===== config.mk =====
export PLATFORM = asap7
export DESIGN_NAME = counter_updown_mod
export DESIGN_NICKNAME = d
export VERILOG_FILES = /design/src/rtl/counter_pkg.sv /design/src/rtl/counter_updown_mod_prescaler_tick.sv /design/src/rtl/counter_updown_mod.sv
export SDC_FILE = /design/constraint.sdc
export NUM_CORES = 1
export LEC_CHECK = 0
export ABC_AREA = 1
export BUFFER_PORTS_ARGS = -buffer_cell BUFx2_ASAP7_75t_R
export CAP_MARGIN = 5
export CORE_MARGIN = 2
export CORE_UTILIZATION = 43
export CORNER = WC
export DETAILED_ROUTE_END_ITERATION = 10
export GPL_TIMING_DRIVEN = 0
export PLACE_DENSITY = 0.66
export SLEW_MARGIN = 5
export SYNTH_ARGS = -nofsm -noshare
export SYNTH_HDL_FRONTEND = slang
export SYNTH_SLANG_ARGS = --single-unit

===== constraint.sdc =====
# times in ps, capacitances in fF
create_clock -name clk -period 555 [get_ports clk]
set_clock_uncertainty 15 [all_clocks]
set_input_delay 83.25 -clock clk [delete_from_list [all_inputs] [get_ports clk]]
set_output_delay 83.25 -clock clk [all_outputs]
set_load 0.5 [all_outputs]

===== src/rtl/counter_pkg.sv =====
// -----------------------------------------------------------------------------
// counter_pkg
// Shared types and helpers for the up/down counter slice.
//   dir_t        : counting direction (DIR_DOWN / DIR_UP)
//   mode_t       : behaviour at the limits (MODE_WRAP / MODE_SAT)
//   presc_cnt_w  : width of the prescaler phase counter (never below 1 bit)
// -----------------------------------------------------------------------------
package counter_pkg;

  typedef enum logic {DIR_DOWN = 1'b0, DIR_UP = 1'b1} dir_t;
  typedef enum logic {MODE_WRAP = 1'b0, MODE_SAT = 1'b1} mode_t;

  function automatic int unsigned presc_cnt_w(input int unsigned presc);
    return (presc > 1) ? $clog2(presc) : 1;
  endfunction

endpackage


===== src/rtl/counter_updown_mod_prescaler_tick.sv =====
// -----------------------------------------------------------------------------
// prescaler_tick
// Divides the enable into one tick every PRESC enabled cycles.
//   clk   in  system clock, rising edge
//   reset in  synchronous, active-high reset (phase -> 0)
//   en    in  advances the phase; tick can only occur while en is high
//   clr   in  synchronous phase clear (the counter's load strobe)
//   tick  out combinational: en & (phase == PRESC-1)
// With PRESC=1 the phase register never leaves 0, so tick reduces to en.
// -----------------------------------------------------------------------------
module prescaler_tick
  import counter_pkg::*;
#(
  parameter int unsigned PRESC = 1
) (
  input  logic clk,
  input  logic reset,
  input  logic en,
  input  logic clr,
  output logic tick
);

  localparam int unsigned      CW   = presc_cnt_w(PRESC);
  localparam logic [CW-1:0]    LAST = CW'(PRESC - 1);

  logic [CW-1:0] r_presc_cnt;
  logic          w_last;

  assign w_last = (r_presc_cnt == LAST);

  // NOTE: sequential state is updated with non-blocking assignments only, so
  // every register samples the pre-edge values of its neighbours.
  always_ff @(posedge clk) begin
    if (reset) begin
      r_presc_cnt <= '0;
    end else if (clr) begin
      r_presc_cnt <= '0;
    end else if (en) begin
      r_presc_cnt <= w_last ? '0 : r_presc_cnt + 1'b1;
    end
  end

  assign tick = en & w_last;

endmodule


===== src/rtl/counter_updown_mod.sv =====
// -----------------------------------------------------------------------------
// counter_updown_mod
// Parametrised up/down counter with enable, synchronous load, programmable
// inclusive maximum, wrap/saturate limit handling, built-in prescaler and
// terminal-count output for ripple-enable cascading.
//   clk      in  system clock, rising edge
//   reset    in  synchronous, active-high reset (count -> RESET_VAL)
//   en       in  count enable (gates prescaler and counter)
//   up_dn    in  1 = up, 0 = down
//   load     in  synchronous parallel load of load_val (beats stepping)
//   load_val in  value taken by load, applied verbatim
//   max_val  in  inclusive upper limit, range is 0..max_val
//   sat_mode in  0 = wrap at limits, 1 = hold at limits
//   count    out registered count
//   tc       out combinational terminal count (drives next stage's en)
//   wrap_evt out registered one-cycle pulse after a wrap
// -----------------------------------------------------------------------------
module counter_updown_mod
  import counter_pkg::*;
#(
  parameter int unsigned      WIDTH     = 4,
  parameter int unsigned      PRESC     = 1,
  parameter logic [WIDTH-1:0] RESET_VAL = '0
) (
  input  logic             clk,
  input  logic             reset,
  input  logic             en,
  input  logic             up_dn,
  input  logic             load,
  input  logic [WIDTH-1:0] load_val,
  input  logic [WIDTH-1:0] max_val,
  input  logic             sat_mode,
  output logic [WIDTH-1:0] count,
  output logic             tc,
  output logic             wrap_evt
);

  logic [WIDTH-1:0] r_count;
  logic             r_wrap_evt;

  logic             w_tick;
  dir_t             w_dir;
  mode_t            w_mode;
  logic             w_at_max;
  logic             w_at_zero;
  logic             w_out_of_range;
  logic [WIDTH-1:0] w_count_nxt;
  logic             w_wrap_nxt;

  prescaler_tick #(
    .PRESC (PRESC)
  ) u_presc (
    .clk   (clk),
    .reset (reset),
    .en    (en),
    .clr   (load),
    .tick  (w_tick)
  );

  assign w_dir          = dir_t'(up_dn);
  assign w_mode         = mode_t'(sat_mode);
  assign w_at_max       = (r_count == max_val);
  assign w_at_zero      = (r_count == '0);
  assign w_out_of_range = (r_count > max_val);

  // Step logic. +1 is only taken below max_val and -1 only above 0, so the
  // native 2^WIDTH roll-over is never exercised.
  // NOTE: every always_comb output gets a default first; any path that would
  // otherwise leave it unassigned would infer a latch.
  always_comb begin
    w_count_nxt = r_count;
    w_wrap_nxt  = 1'b0;
    if (w_tick) begin
      if (w_out_of_range) begin
        // Above the limit (after a load or a lowered max_val): pull back in.
        if (w_mode == MODE_SAT) begin
          w_count_nxt = max_val;
        end else begin
          w_count_nxt = '0;
          w_wrap_nxt  = 1'b1;
        end
      end else if (w_dir == DIR_UP) begin
        if (!w_at_max) begin
          w_count_nxt = r_count + 1'b1;
        end else if (w_mode == MODE_WRAP) begin
          w_count_nxt = '0;
          w_wrap_nxt  = 1'b1;
        end
      end else begin
        if (!w_at_zero) begin
          w_count_nxt = r_count - 1'b1;
        end else if (w_mode == MODE_WRAP) begin
          w_count_nxt = max_val;
          w_wrap_nxt  = 1'b1;
        end
      end
    end
  end

  always_ff @(posedge clk) begin
    if (reset) begin
      r_count    <= RESET_VAL;
      r_wrap_evt <= 1'b0;
    end else if (load) begin
      r_count    <= load_val;
      r_wrap_evt <= 1'b0;
    end else begin
      r_count    <= w_count_nxt;
      r_wrap_evt <= w_wrap_nxt;
    end
  end

  // Terminal count is independent of sat_mode so a saturating stage still
  // enables its successor at the limit.
  assign tc       = w_tick & ~load & ((w_dir == DIR_UP) ? w_at_max : w_at_zero);
  assign count    = r_count;
  assign wrap_evt = r_wrap_evt;

endmodule

; After elaboration in Yosys (flattened, before gate mapping)
; Cells that the tools add are included.
; Widths: inputs -> output; s select.
[op_classes]
addsub = 3
n_lt_le_gt_ge = 1
mux = 16
n_bitwise = 6
eq_ne = 3
reduce_logical = 5
[op_table]
columns = op, n
row1 = $mux 4, 9
row2 = $ne 5x4->1 const B, 2
row3 = $mux 1, 7
row4 = $add 4x1->4 const B, 1
row5 = $eq 4x4->1, 1
row6 = $gt 4x4->1, 1
row7 = $logic_not 4->1, 1
row8 = $sub 4x1->4 const B, 1
row9 = $and 1x1->1, 3
row10 = $not 1->1, 3
row11 = $reduce_and 3->1, 1
row12 = $reduce_or 3->1, 1
row13 = $reduce_bool 2->1, 1
row14 = $reduce_or 2->1, 1
row15 = $add 1x1->1 const B, 1
[totals]
output_inout_bits = 6
elab_cells = 37
reg_bits = 6
in_bits = 14

; Depth between registers and ports, before layout
; Gate-level depths: netlist (run 1).
[logic_depth]
depth_word = 6
mapped_depth = 9
ltp_nobuf = 8

; Hierarchy
; Synthesis (run 1) repeated with hierarchy kept, for this count alone.
[hier_totals]
hier_cells = 115
area_unflattened_um2 = 12.918
[by_module_without_submodules]
columns = mod, instances, area_each_um2, cells_each, seq_area_each_um2
row1 = counter_updown_mod, 1, 12.845, 114, 1.458
row2 = prescaler_tick, 1, 0.073, 1, 0.000

; Least setup slack after synthesis (run 1)
; OpenSTA, ideal clock, no wires.
[synth_timing]
path_kind = register -> output
startpoint = reg r_count[1] (netlist: count[1])
endpoint = out tc
stages_incl_launch_ff = 8
path_buffers = 2
arrival_ps = 339.4
slack_ps = 117.3
t_required_ps = 456.8
path_cell_list = DFFHQNx1 -> BUFx12f -> XNOR2x1 -> NOR2x2 -> AOI21x1 -> INVx1 -> OA211x2 -> BUFx6f
[synth_via]
elab_chain_cells = 3
word_cells_on_any_way = 4
classes_between = eq/ne: 1 / mux: 1 / bitwise: 1 / reduce/logical: 1
[synth_rtl]
columns = element, line
row1 = "start, declared", counter_updown_mod.sv:38  ; logic [WIDTH-1:0] r_count;
row2 = "start signal, assigned", counter_updown_mod.sv:105  ; r_count <= load_val;
row3 = "start signal, assigned", counter_updown_mod.sv:108  ; r_count <= w_count_nxt;
row4 = $eq 4x4->1 / $logic_not 4->1 (equally long branches), "counter_updown_mod.sv:62, counter_updown_mod.sv:63"
row5 = $mux 1 *, counter_updown_mod.sv:115  ; assign tc = w_tick & ~load & ((w_dir == DIR_UP) ? w_at_max : w_at_zero);
row6 = $and 1x1->1 *, counter_updown_mod.sv:115
row7 = "end, declared", counter_updown_mod.sv:34  ; output logic tc,
; Mark *: on every way between the ends. The rest lies on a longest branch, timed or not.

; Worst setup path after layout (run 1)
; Ends and elaborated chain as after synthesis.

==> metrics.md, run 1 <==
| Metric | Value |
|---|---|
| Status | complete, no violations |
| Synthesized area | around 13 um^2 |
| Hold-fix buffers, CTS | 0 |
| Final net count | 155 |
| Fin. max-slew vios | 0 |
| Clk sinks | 5 |
| Cells after synthesis | 115 |
| Post-route M2 wirelength | 97 um |
| Power per standard cell area | 3340 mW/mm^2 |
| Clock slew at reported path FFs | 18 ps |
| I/O Pins | 20 |
| Largest net degree at the start of global routing | 9 |
| First-pass GRT wire length | 438 um |
| Reg2Reg Depth | 9 |
| Synth top cells by count | 17 x NOR2x1, 13 x AOI21x1, 13 x INVx1, 13 x NAND2x1, 13 x OAI21x1 |
| Hold depth | 2 |
| Crit-path slowest cell | DFFHQNx1 |
| Synthesized area per cell | 0.112 um^2 |
| Reg2reg setup slack | 164 ps |
| Reg-to-Reg End | count[1] |
| Hold endpoint | count[0] |
| # DRC | 0 |
| Yosys warnings | 1 |
| Mapped Nets | 129 |
| Critical path arrival | about 420 ps |
| Worst-Skew Late Latency | 52 ps |
| CP Cell Sequence | BUFx12f > XNOR2x1 > NOR2x2 > AOI21x1 > INVx1 > OA211x2 > BUFx6f > BUFx2 |
| Die width | 9.48 um |
| Reg-to-Reg Start | count[1] |
| Per-cell routed wire length | 1.41 um |
| Fmax | 1.93 GHz |
| Leakage power | 0.171 uW |
| Tot GR Track Use | ~3.7% |
| DR WL M4 | 15 um |
| # diodes | 0 |
| Post-layout min period | 518 ps |
| Site row count | 19 |
| Final setup viols | 0 |
| Dominant cell by count in the synthesized netlist | NOR2x1 |
| Top_reg_cell synth | DFFHQNx1 |
| Register area share after synthesis | 11.3% |
| Type of the most critical hold path | in -> reg |
| Synth top area share | 11.7% |
| Share of cells above drive strength 1 | 33.6% |
| DRT antenna net count | 0 |
| P&R area growth vs syn | 22.7% |
| Final hold vios | 0 |
| Reg power frac | about a fifth |
| Worst setup SP type | register |
| Worst Path Max Fanout | 8 |
| Synth area leaders | AOI21x1 12%, OAI21x1 12%, NOR2x1 12% |
| CP bufs+invs | 4 |
| Delay-heaviest family, CP | buffers and inverters |
| Max Root-Sink Buffers | 2 |
| Logic gate share of total power | 63.8% |
| Slew HR | 61.3% |
| VDD IR-drop max | around 2.1 mV |
| Asr flop ratio synth | 0% |
| Crit share post-route | between 90 and 100% |
| Placed insts | 170 |
| CP Class | reg -> out |
| Initial Utilization | 46.6% |
| H-tree depth | 1 |
| Total negative slack | 0 ps |
| WL M3 | 124 um |
| Final cell count without fillers | around 180 |
| Via count | 951 |
| Die H | 9.48 um |
| Clock share of power | about 17% |
| FF+latch count, synth | 5 |
| Grt ovf | 0 |
| DRT iter0 DRCs | 9 |
| Worst endpoint required time | 457 ps |
| Vias per cell | 5.34 |
| CTS tree | built |
| TritonRoute pass-1 iters | 2 |
| Area leader, netlist | AOI21x1 |
| Post-DP HPWL | 226 um |
| Fill cell count | ~190 |
| Die area | roughly 90 um^2 |
| Min-delay src | reset |
| Switching Power | 23.3 uW |
| Power Internal | 29.5 uW |
| Unrepaired setup endpoints after global routing | false |
| MaxCap Viol Count | 0 |
| Clock buffer count from CTS | 3 |
| CP max stage delay | just under 90 ps |
| Routed Wire Length | roughly 250 um |
| Synth cell types | 27 |
| Setup crit end kind | primary output |
| Switching share of total power | 43.9% |
| Core Box Area | between 20 and 30 um^2 |
| Placer congestion estimate | 0.486 |
| Vias in the first global route | 933 |
| Root Driver | BUFx2 |
| Worst-margin pin slew | approximately 120 ps |
| Port bufs | 17 |
routing by layer:
layer / GRT usage [%] / vias to the layer above / share of wire [%]
M1: - / 408 / -
M2: 7.93 / 497 / 39
M3: 7.27 / 31 / 49
M4: 1.54 / 13 / 6.0
M5: 1.47 / 2 / 5.2
M6: 0 / 0 / 0
M7: 0 / - / 0
final cells by class:
cell class	instances	area (um^2)	share of cell area, %
Buffer	7	1.04	6.53
Clock buffer	4	0.292	1.84
Inverter	17	0.802	5.06
Multi-Input combinational cell	86	9.62	60.7
Sequential cell	5	1.46	9.20
Tap cell	38	1.11	6.99
Timing Repair Buffer	21	1.53	9.66
through the flow:
step	cell area, um^2	hold WS (ps)	utilization [%]	setup WS [ps]	total power [uW]
after floorplan	12.9	59.6	-	117	38.5
after global routing	15.8	38.2	57.2	22.3	55.4
after CTS	15.6	37.7	56.2	10.4	52.9
after global placement	15.3	95.2	55.1	68.8	43.6
after detailed placement	15.3	96.0	55.1	64.2	43.9
final	15.8	37.8	57.2	37.3	53.0
what timing repair did:
item	in CTS	in global routing
endpoints found under the hold margin	0	0
endpoints found under the setup margin	0	1
resized for setup	0	0
setup buffers	0	4
how the worst max path moves through the flow:
stage / from / endpoint / slack (ps) / cells after the start
finish: count[1] / tc / 37 / 8
global placement: max_val[3] / tc / 69 / 8
detailed placement: max_val[1] / tc / 64 / 8
global route: count[1] / tc / 22 / 8
CTS: count[1] / tc / 10 / 8
floorplan: count[1] / tc / 117 / 7
state kept, by name, indices dropped and copies added, names as in the netlist:
| name | cells |
|---|---|
| count | 4 |
| wrap_evt | 1 |
cell families after synthesis:
| group | share of synthesized area (%) |
|---|---|
| and+or+nand+nor | 36.3 |
| AOI/OAI and AO/OA | 27.5 |
| buffers and inverters | 14.2 |
| xor gates and xnor gates | 10.6 |
| DFF | 11.3 |
power by group through the flow:
stage	Clock (uW)	Sequential [uW]	Combinational [uW]
2_1_floorplan	0	10.4	28.0
3_3_place_gp	0	10.5	33.1
3_5_place_dp	0	10.5	33.5
4_1_cts	9.11	10.2	33.5
5_1_grt	9.45	10.3	35.7
6_report	8.96	10.2	33.8
worst register-to-register path: stages (launching register included):
cell      delay [ps]
DFFHQNx1          88
BUFx12f           37
XNOR2x1           38
NOR2x2            33
AOI21x1           39
BUFx2             46
NOR2x1            18
NOR2x1            20
OAI21x1           18
AOI21x1           21
layout by cell type, fill, tap and decap left out, drive strengths merged:
master | synthesis | routed
AND2 | 3 | 3
AND3 | 2 | 2
AND4 | 3 | 3
AO21 | 1 | 1
AOI21 | 13 | 13
AOI211 | 1 | 1
AOI22 | 1 | 1
BUF | 7 | 32
DFFHQN | 5 | 5
INV | 17 | 17
NAND2 | 15 | 15
NAND3 | 2 | 2
NOR2 | 19 | 19
NOR3 | 1 | 1
OA211 | 1 | 1
OAI21 | 13 | 13
OR2 | 1 | 1
OR3 | 2 | 2
XNOR2 | 4 | 4
XOR2 | 4 | 4
No activity file was read; power rests on OpenSTA's default activity.
==> run 2, diff against run 1 <==
--- a/config.mk
+++ b/config.mk
@@ -10,4 +10,6 @@
 export CAP_MARGIN = 5
+export CELL_PAD_IN_SITES_DETAIL_PLACEMENT = 0
+export CELL_PAD_IN_SITES_GLOBAL_PLACEMENT = 1
 export CORE_MARGIN = 2
-export CORE_UTILIZATION = 43
+export CORE_UTILIZATION = 42
 export CORNER = WC
@@ -15,3 +17,3 @@
 export GPL_TIMING_DRIVEN = 0
-export PLACE_DENSITY = 0.66
+export PLACE_DENSITY_LB_ADDON = 0.1
 export SLEW_MARGIN = 5
==> constraint.sdc (replaced) <==
# times in ps, capacitances in fF
create_clock -name clk -period 555 [get_ports clk]
set_clock_uncertainty 15 [all_clocks]
set_input_delay 111 -clock clk [delete_from_list [all_inputs] [get_ports clk]]
set_output_delay 111 -clock clk [all_outputs]
set_load 0.5 [all_outputs]
==> metrics.md, run 2 (synthesis gave the netlist of run 1 again) <==
| Metric | Value |
|---|---|
| Status | complete, no violations |
| Type of the most critical hold path | in -> reg |
| Tot GR Track Use | 3.81% (+0.071 points) |
| Total negative slack | 0 ps (unchanged) |
| Core Box Area | 28.0 um^2 (+1.0%) |
| Final net count | 152 (-1.9%) |
| Commonest cells after routing, fill and taps aside | 23 x BUFx2, 17 x NOR2x1 |
| CP Class | reg -> out |
| Worst-Skew Late Latency | 52 ps (about the same) |
| Die area | 91.1 um^2 (+1.4%) |
| Pre-CTS setup slack | 10.2 ps (-54.1 ps) |
| Site row count | 19 (unchanged) |
| Hold Slack | 65.3 ps (+27.5 ps) |
| Clk sinks | 5 (unchanged) |
| # diodes | 0 (unchanged) |
| Clock slew at reported path FFs | 19 ps (about the same) |
| DR WL M4 | 19 um (+27%) |
| Via count | 945 (-0.63%) |
| DRT iter0 DRCs | 10 (+1) |
| Power per standard cell area | 3370 mW/mm^2 (+0.80%) |
| Reg2reg setup slack | 160 ps (-3 ps) |
| I/O Pins | 20 (unchanged) |
| Worst Path Max Fanout | 8 (unchanged) |
| Final hold vios | 0 (unchanged) |
| Hold-fix buffers, CTS | 0 (unchanged) |
| Routed Wire Length | 263 um (+4.8%) |
| Crit share post-route | 95.3% (+2.0 points) |
| # DRC | 0 (unchanged) |
| Max FFs per register | 4 (unchanged) |
| Post-layout min period | 529 ps (+11.1 ps) |
| Fin worst setup slack | 26.2 ps (-11.1 ps) |
| Critical path arrival | 403 ps (-17 ps) |
| Worst endpoint required time | 429 ps (-28 ps) |
| PostCTS Resize Cnt | 0 (unchanged) |
| First-pass GRT wire length | 442 um (+0.91%) |
| MaxCap Viol Count | 0 (unchanged) |
| Most Used Layer, Global Route | M2 |
| Fmax | 1.89 GHz (-2.1%) |
| Cell area after layout | 15.6 um^2 (-1.4%) |
| Placer congestion estimate | 0.508 (+4.5%) |
| Placed Area | 15.3 um^2 (unchanged) |
| Final setup viols | 0 (unchanged) |
| CTS tree | built |
| Worst-margin pin slew | 129 ps (+5.10 ps) |
| Port bufs | 17 (unchanged) |
| Setup crit end kind | primary output |
| Clock buffer count from CTS | 3 (unchanged) |
| Per-cell routed wire length | 1.50 um (+6.6%) |
| Leakage power | 0.168 uW (-1.7%) |
| Root Driver | BUFx2 |
| Fin. max-slew vios | 0 (unchanged) |
| Vias in the first global route | 952 (+2.0%) |
| Die H | 9.55 um (+0.68%) |
| Final cell count without fillers | 175 (-1.7%) |
| TritonRoute pass-1 iters | 2 (unchanged) |
| Routing usage on M4 | 1.77% (+0.23 points) |
| Share of cells above drive strength 1 | 32.1% (-1.5 points) |
| Largest net degree at the start of global routing | 9 (unchanged) |
| Vias per cell | 5.40 (+1.1%) |
| Placed insts | 170 (unchanged) |
| M2 usage | 8.27% (+0.34 points) |
| Setup bufs post-CTS | 1 (+1) |
| Max Root-Sink Buffers | 2 (unchanged) |
| WL M3 | 124 um (unchanged) |
| DRT antenna net count | 0 (unchanged) |
| Most common cell after layout, fill and taps aside | BUFx2 |
| Post-route M2 wirelength | 111 um (+14%) |
| Worst setup SP type | register |
| Unrepaired setup endpoints after global routing | false |
| Post-DP HPWL | 228 um (+1.1%) |
| M3 Use GR | 7.40% (+0.13 points) |
| Initial Utilization | 46.2% (-0.46 points) |
| Grt ovf | 0 (unchanged) |
| P&R area growth vs syn | 21.0% |
| Slew HR | 59.7% (-1.6 points) |
| H-tree depth | 1 (unchanged) |
| Die width | 9.55 um (+0.68%) |
| VDD IR-drop max | 2.11 mV (+1.2%) |
==> run 2: cell count changes in the layout (fill, tap and decap cells not counted) <==
| cell | delta |
|---|---|
| BUFx2 | -3 |
==> run 2: layout make-up <==
type / count / area [um^2]
Timing Repair Buffer: 18 / 1.31
Clock buffer: 4 / 0.292
Buffer: 7 / 1.04
Sequential cell: 5 / 1.46
Multi-Input combinational cell: 86 / 9.62
Fill cell: 164 / 12.3
Inverter: 17 / 0.802
Tap cell: 38 / 1.11
==> run 2: worst paths after layout <==
path                               start        to  cells after the start
worst max register to register  count[1]  count[1]                      9
worst max-delay path            count[1]        tc                      8
worst min register to register  count[3]  count[3]                      4
worst min-delay path               reset  count[2]                      2
==> run 2: worst max-delay path, stage by stage (launching register included) <==
cell and delay, ps:
DFFHQNx1 89, BUFx12f 37, XNOR2x1 37, NOR2x2 32, AOI21x1 28, INVx1 16, OA211x2 55, BUFx6f 27
BUFx2 26
==> run 2: power breakdown <==
group	internal (uW)	switching (uW)	leakage (uW)	total, uW
combinational	13.8	19.4	0.150	33.4
clock	5.61	3.40	0.00377	9.02
sequential	9.75	0.474	0.0138	10.2
total	29.2	23.3	0.168	52.7
==> run 2: metrics by stage <==
stage / power, uW / utilization (%)
6_report: 52.7 / 55.9
5_1_grt: 55.1 / 55.9
4_1_cts: 53.1 / 55.9
3_5_place_dp: 44.0 / 54.6
3_3_place_gp: 43.8 / 54.6
2_1_floorplan: 38.5 / -
==> run 2: per-layer routing <==
metal  part of all wire [%]  vias up
M7                        0        -
M6                        0        0
M5                      3.0        0
M4                      7.2       10
M3                       47       33
M2                       42      498
M1                        -      404
==> run 3, diff against run 2 <==
Settings changed: ABC_AREA 1 to unset, CORE_UTILIZATION 42 to 39, GPL_TIMING_DRIVEN 0 to unset, TNS_END_PERCENT set to 50.
==> metrics.md, run 3 <==
| Metric | Value |
|---|---|
| Synth top cells by count | 12 x INVx1, 6 x AND3x1, 6 x NOR2x1, 6 x OA21x2, 6 x OR3x1 |
| # diodes | 0 (unchanged) |
| Yosys warnings | 1 (unchanged) |
| Largest net degree at the start of global routing | 11 (+2) |
| P&R area growth vs syn | 24.8% |
| Core Box Area | 22.6 um^2 (-19%) |
| Mapped Nets | 102 (-21%) |
| CP Class | reg -> out |
| DRT iter0 DRCs | 12 (+2) |
| TritonRoute pass-1 iters | 2 (unchanged) |
| Die width | 9.00 um (-5.7%) |
| Grt ovf | 0 (unchanged) |
| Final net count | 124 (-18%) |
| Unrepaired setup endpoints after global routing | false |
| Type of the most critical hold path | in -> reg |
| FF+latch area | 1.47 um^2 (+1.0%) |
| Setup crit end kind | primary output |
| Top_reg_cell synth | DFFHQNx1 |
| # DRC | 0 (unchanged) |
| Vias per cell | 5.95 (+10%) |
| Most common cell after layout, fill and taps aside | BUFx2 |
| Area leader, netlist | DFFHQNx1 |
| Fmax | 1.83 GHz (-3.0%) |
| Final setup viols | 0 (unchanged) |
| Clock slew at reported path FFs | 20 ps (about the same) |
| Tot GR Track Use | 3.59% (-0.22 points) |
| Synth area leaders | DFFHQNx1 15%, OA21x2 6.3%, OAI21x1 6.0% |
| Hold Slack | 78.1 ps (+12.9 ps) |
| Synth cell types | 28 (+3.7%) |
| Root Driver | BUFx2 |
| Synth top area share | 14.9% (+3.2 points) |
| Critical path arrival | 419 ps (+16 ps) |
| Clock buffer count from CTS | 3 (unchanged) |
| Per-cell routed wire length | 1.64 um (+8.9%) |
| Total negative slack | 0 ps (unchanged) |
| DRT antenna net count | 0 (unchanged) |
| Placed insts | 138 (-19%) |
| Dominant cell by count in the synthesized netlist | INVx1 |
| Share of cells above drive strength 1 | 46.8% (+15 points) |
| MaxCap Viol Count | 0 (unchanged) |
| Power per standard cell area | 3290 mW/mm^2 (-2.3%) |
| Worst Path Max Fanout | 9 (+1) |
| Crit share post-route | 98.2% (+3.0 points) |
| Routed Wire Length | 234 um (-11%) |
| Synthesized area | 9.77 um^2 (-24%) |
| Synthesized area per cell | 0.111 um^2 (-1.2%) |
| Slew HR | 55.0% (-4.7 points) |
| Fill cell count | 160 (-2.4%) |
| Status | complete, no violations |
| Max FFs per register | 4 (unchanged) |
| Asr flop ratio synth | 0% (unchanged) |
| Commonest cells after routing, fill and taps aside | 27 x BUFx2, 12 x INVx1 |
| Placer congestion estimate | 0.489 (-3.9%) |
| Clk sinks | 5 (unchanged) |
| Via count | 851 (-9.9%) |
| FF+latch count, synth | 5 (unchanged) |
| Leakage power | 0.130 uW (-22%) |
| Post-DP HPWL | 195 um (-14%) |
| First-pass GRT wire length | 373 um (-16%) |
| H-tree depth | 1 (unchanged) |
| Vias in the first global route | 771 (-19%) |
| I/O Pins | 20 (unchanged) |
| Port bufs | 19 (+2) |
| Worst-margin pin slew | 144 ps (+15.0 ps) |
| Worst endpoint required time | 429 ps (about the same) |
| Initial Utilization | 43.3% (-2.9 points) |
| Die area | 81.1 um^2 (-11%) |
| Site row count | 17 (-2) |
| Register area share after synthesis | 14.9% (+3.6 points) |
| VDD IR-drop max | 1.92 mV (-8.7%) |
| Final hold vios | 0 (unchanged) |
| Cell area after layout | 12.2 um^2 (-22%) |
| Post-layout min period | 545 ps (+16.5 ps) |
| Fin. max-slew vios | 0 (unchanged) |
| Placed Area | 11.8 um^2 (-23%) |
| Die H | 9.00 um (-5.7%) |
| Cells after synthesis | 88 (-23%) |
| Max Root-Sink Buffers | 2 (unchanged) |
| Footprint of the multi-input gates | 7.23 um^2 (-25%) |
| Final cell count without fillers | 143 (-18%) |
| Worst setup SP type | register |
| CTS tree | built |
| Worst-Skew Late Latency | 52 ps (about the same) |
run 3: changes by cell type after synthesis, moves of 3 or more:
| cell | previous run | this run |
|---|---|---|
| BUFx6f | 4 | 1 |
| OR3x1 | 2 | 6 |
| INVx2 | 4 | 0 |
| AND3x1 | 2 | 6 |
| AOI21x1 | 13 | 1 |
| NAND2x1 | 13 | 4 |
| AND4x2 | 0 | 3 |
| OA21x2 | 0 | 6 |
| NOR2x1 | 17 | 6 |
| OAI21x1 | 13 | 5 |
| BUFx3 | 0 | 3 |
| XNOR2x2 | 0 | 3 |
run 3: worst max-delay path: stages (launching register included):
cell and delay [ps]:
DFFHQNx2 121, XNOR2x1 44, OR4x2 79, AO21x2 46, INVx1 13, AND3x1 35
BUFx2 27
run 3: power breakdown:
| part | internal [uW] | switching, uW |
|---|---|---|
| combinational | 10.5 | 9.66 |
| clock | 5.61 | 3.53 |
| sequential | 9.53 | 1.11 |
run 3: cell families after synthesis:
logic type / synth area share (%)
XOR/XNOR: 10.3
buffers and inverters: 11.0
flip-flops: 14.9
AND/OR/NAND/NOR: 32.8
adder cells (fa/ha/maj): 1.34
AO/OA/AOI/OAI: 29.6
run 3: worst paths after layout:
kind	start	to	slack, ps	cells past startpoint
worst max-delay path	count[1]	tc	10	6
worst min-delay path	load_val[3]	count[3]	78	3
worst max register to register	count[1]	count[0]	73	7
worst min register to register	count[1]	count[1]	134	2
run 3: metrics by stage:
step,setup slack (ps),utilization [%],power [uW]
after floorplan,72.5,-,27.5
after global placement,29.7,52.4,31.1
after detailed placement,27.6,52.4,31.0
after CTS,5.77,53.7,39.9
after global routing,0.0976,54.0,41.6
final,9.75,54.0,40.1
run 3: final cells by class:
cell class	instances	share of cell area [%]
timing repair buffer	23	13.8
tap	34	8.13
multi-input combinational	65	59.3
sequential	5	12.1
inverter	12	4.31
clock buffer	4	2.39
run 3: routing by layer:
metal	GRT usage (%)	vias up	routed length [um]
M1	-	347	-
M2	8.26	446	90
M3	6.46	46	109
M4	1.74	12	23
M5	1.09	0	11
M6	0	0	0
M7	0	-	0
run 3: what timing repair did:
item / CTS / global route
hold buffers: 0 / 0
resized for setup: 0 / 1
setup endpoints to repair: 0 / 1
setup buffers: 0 / 1
endpoints found under the hold margin: 0 / 0
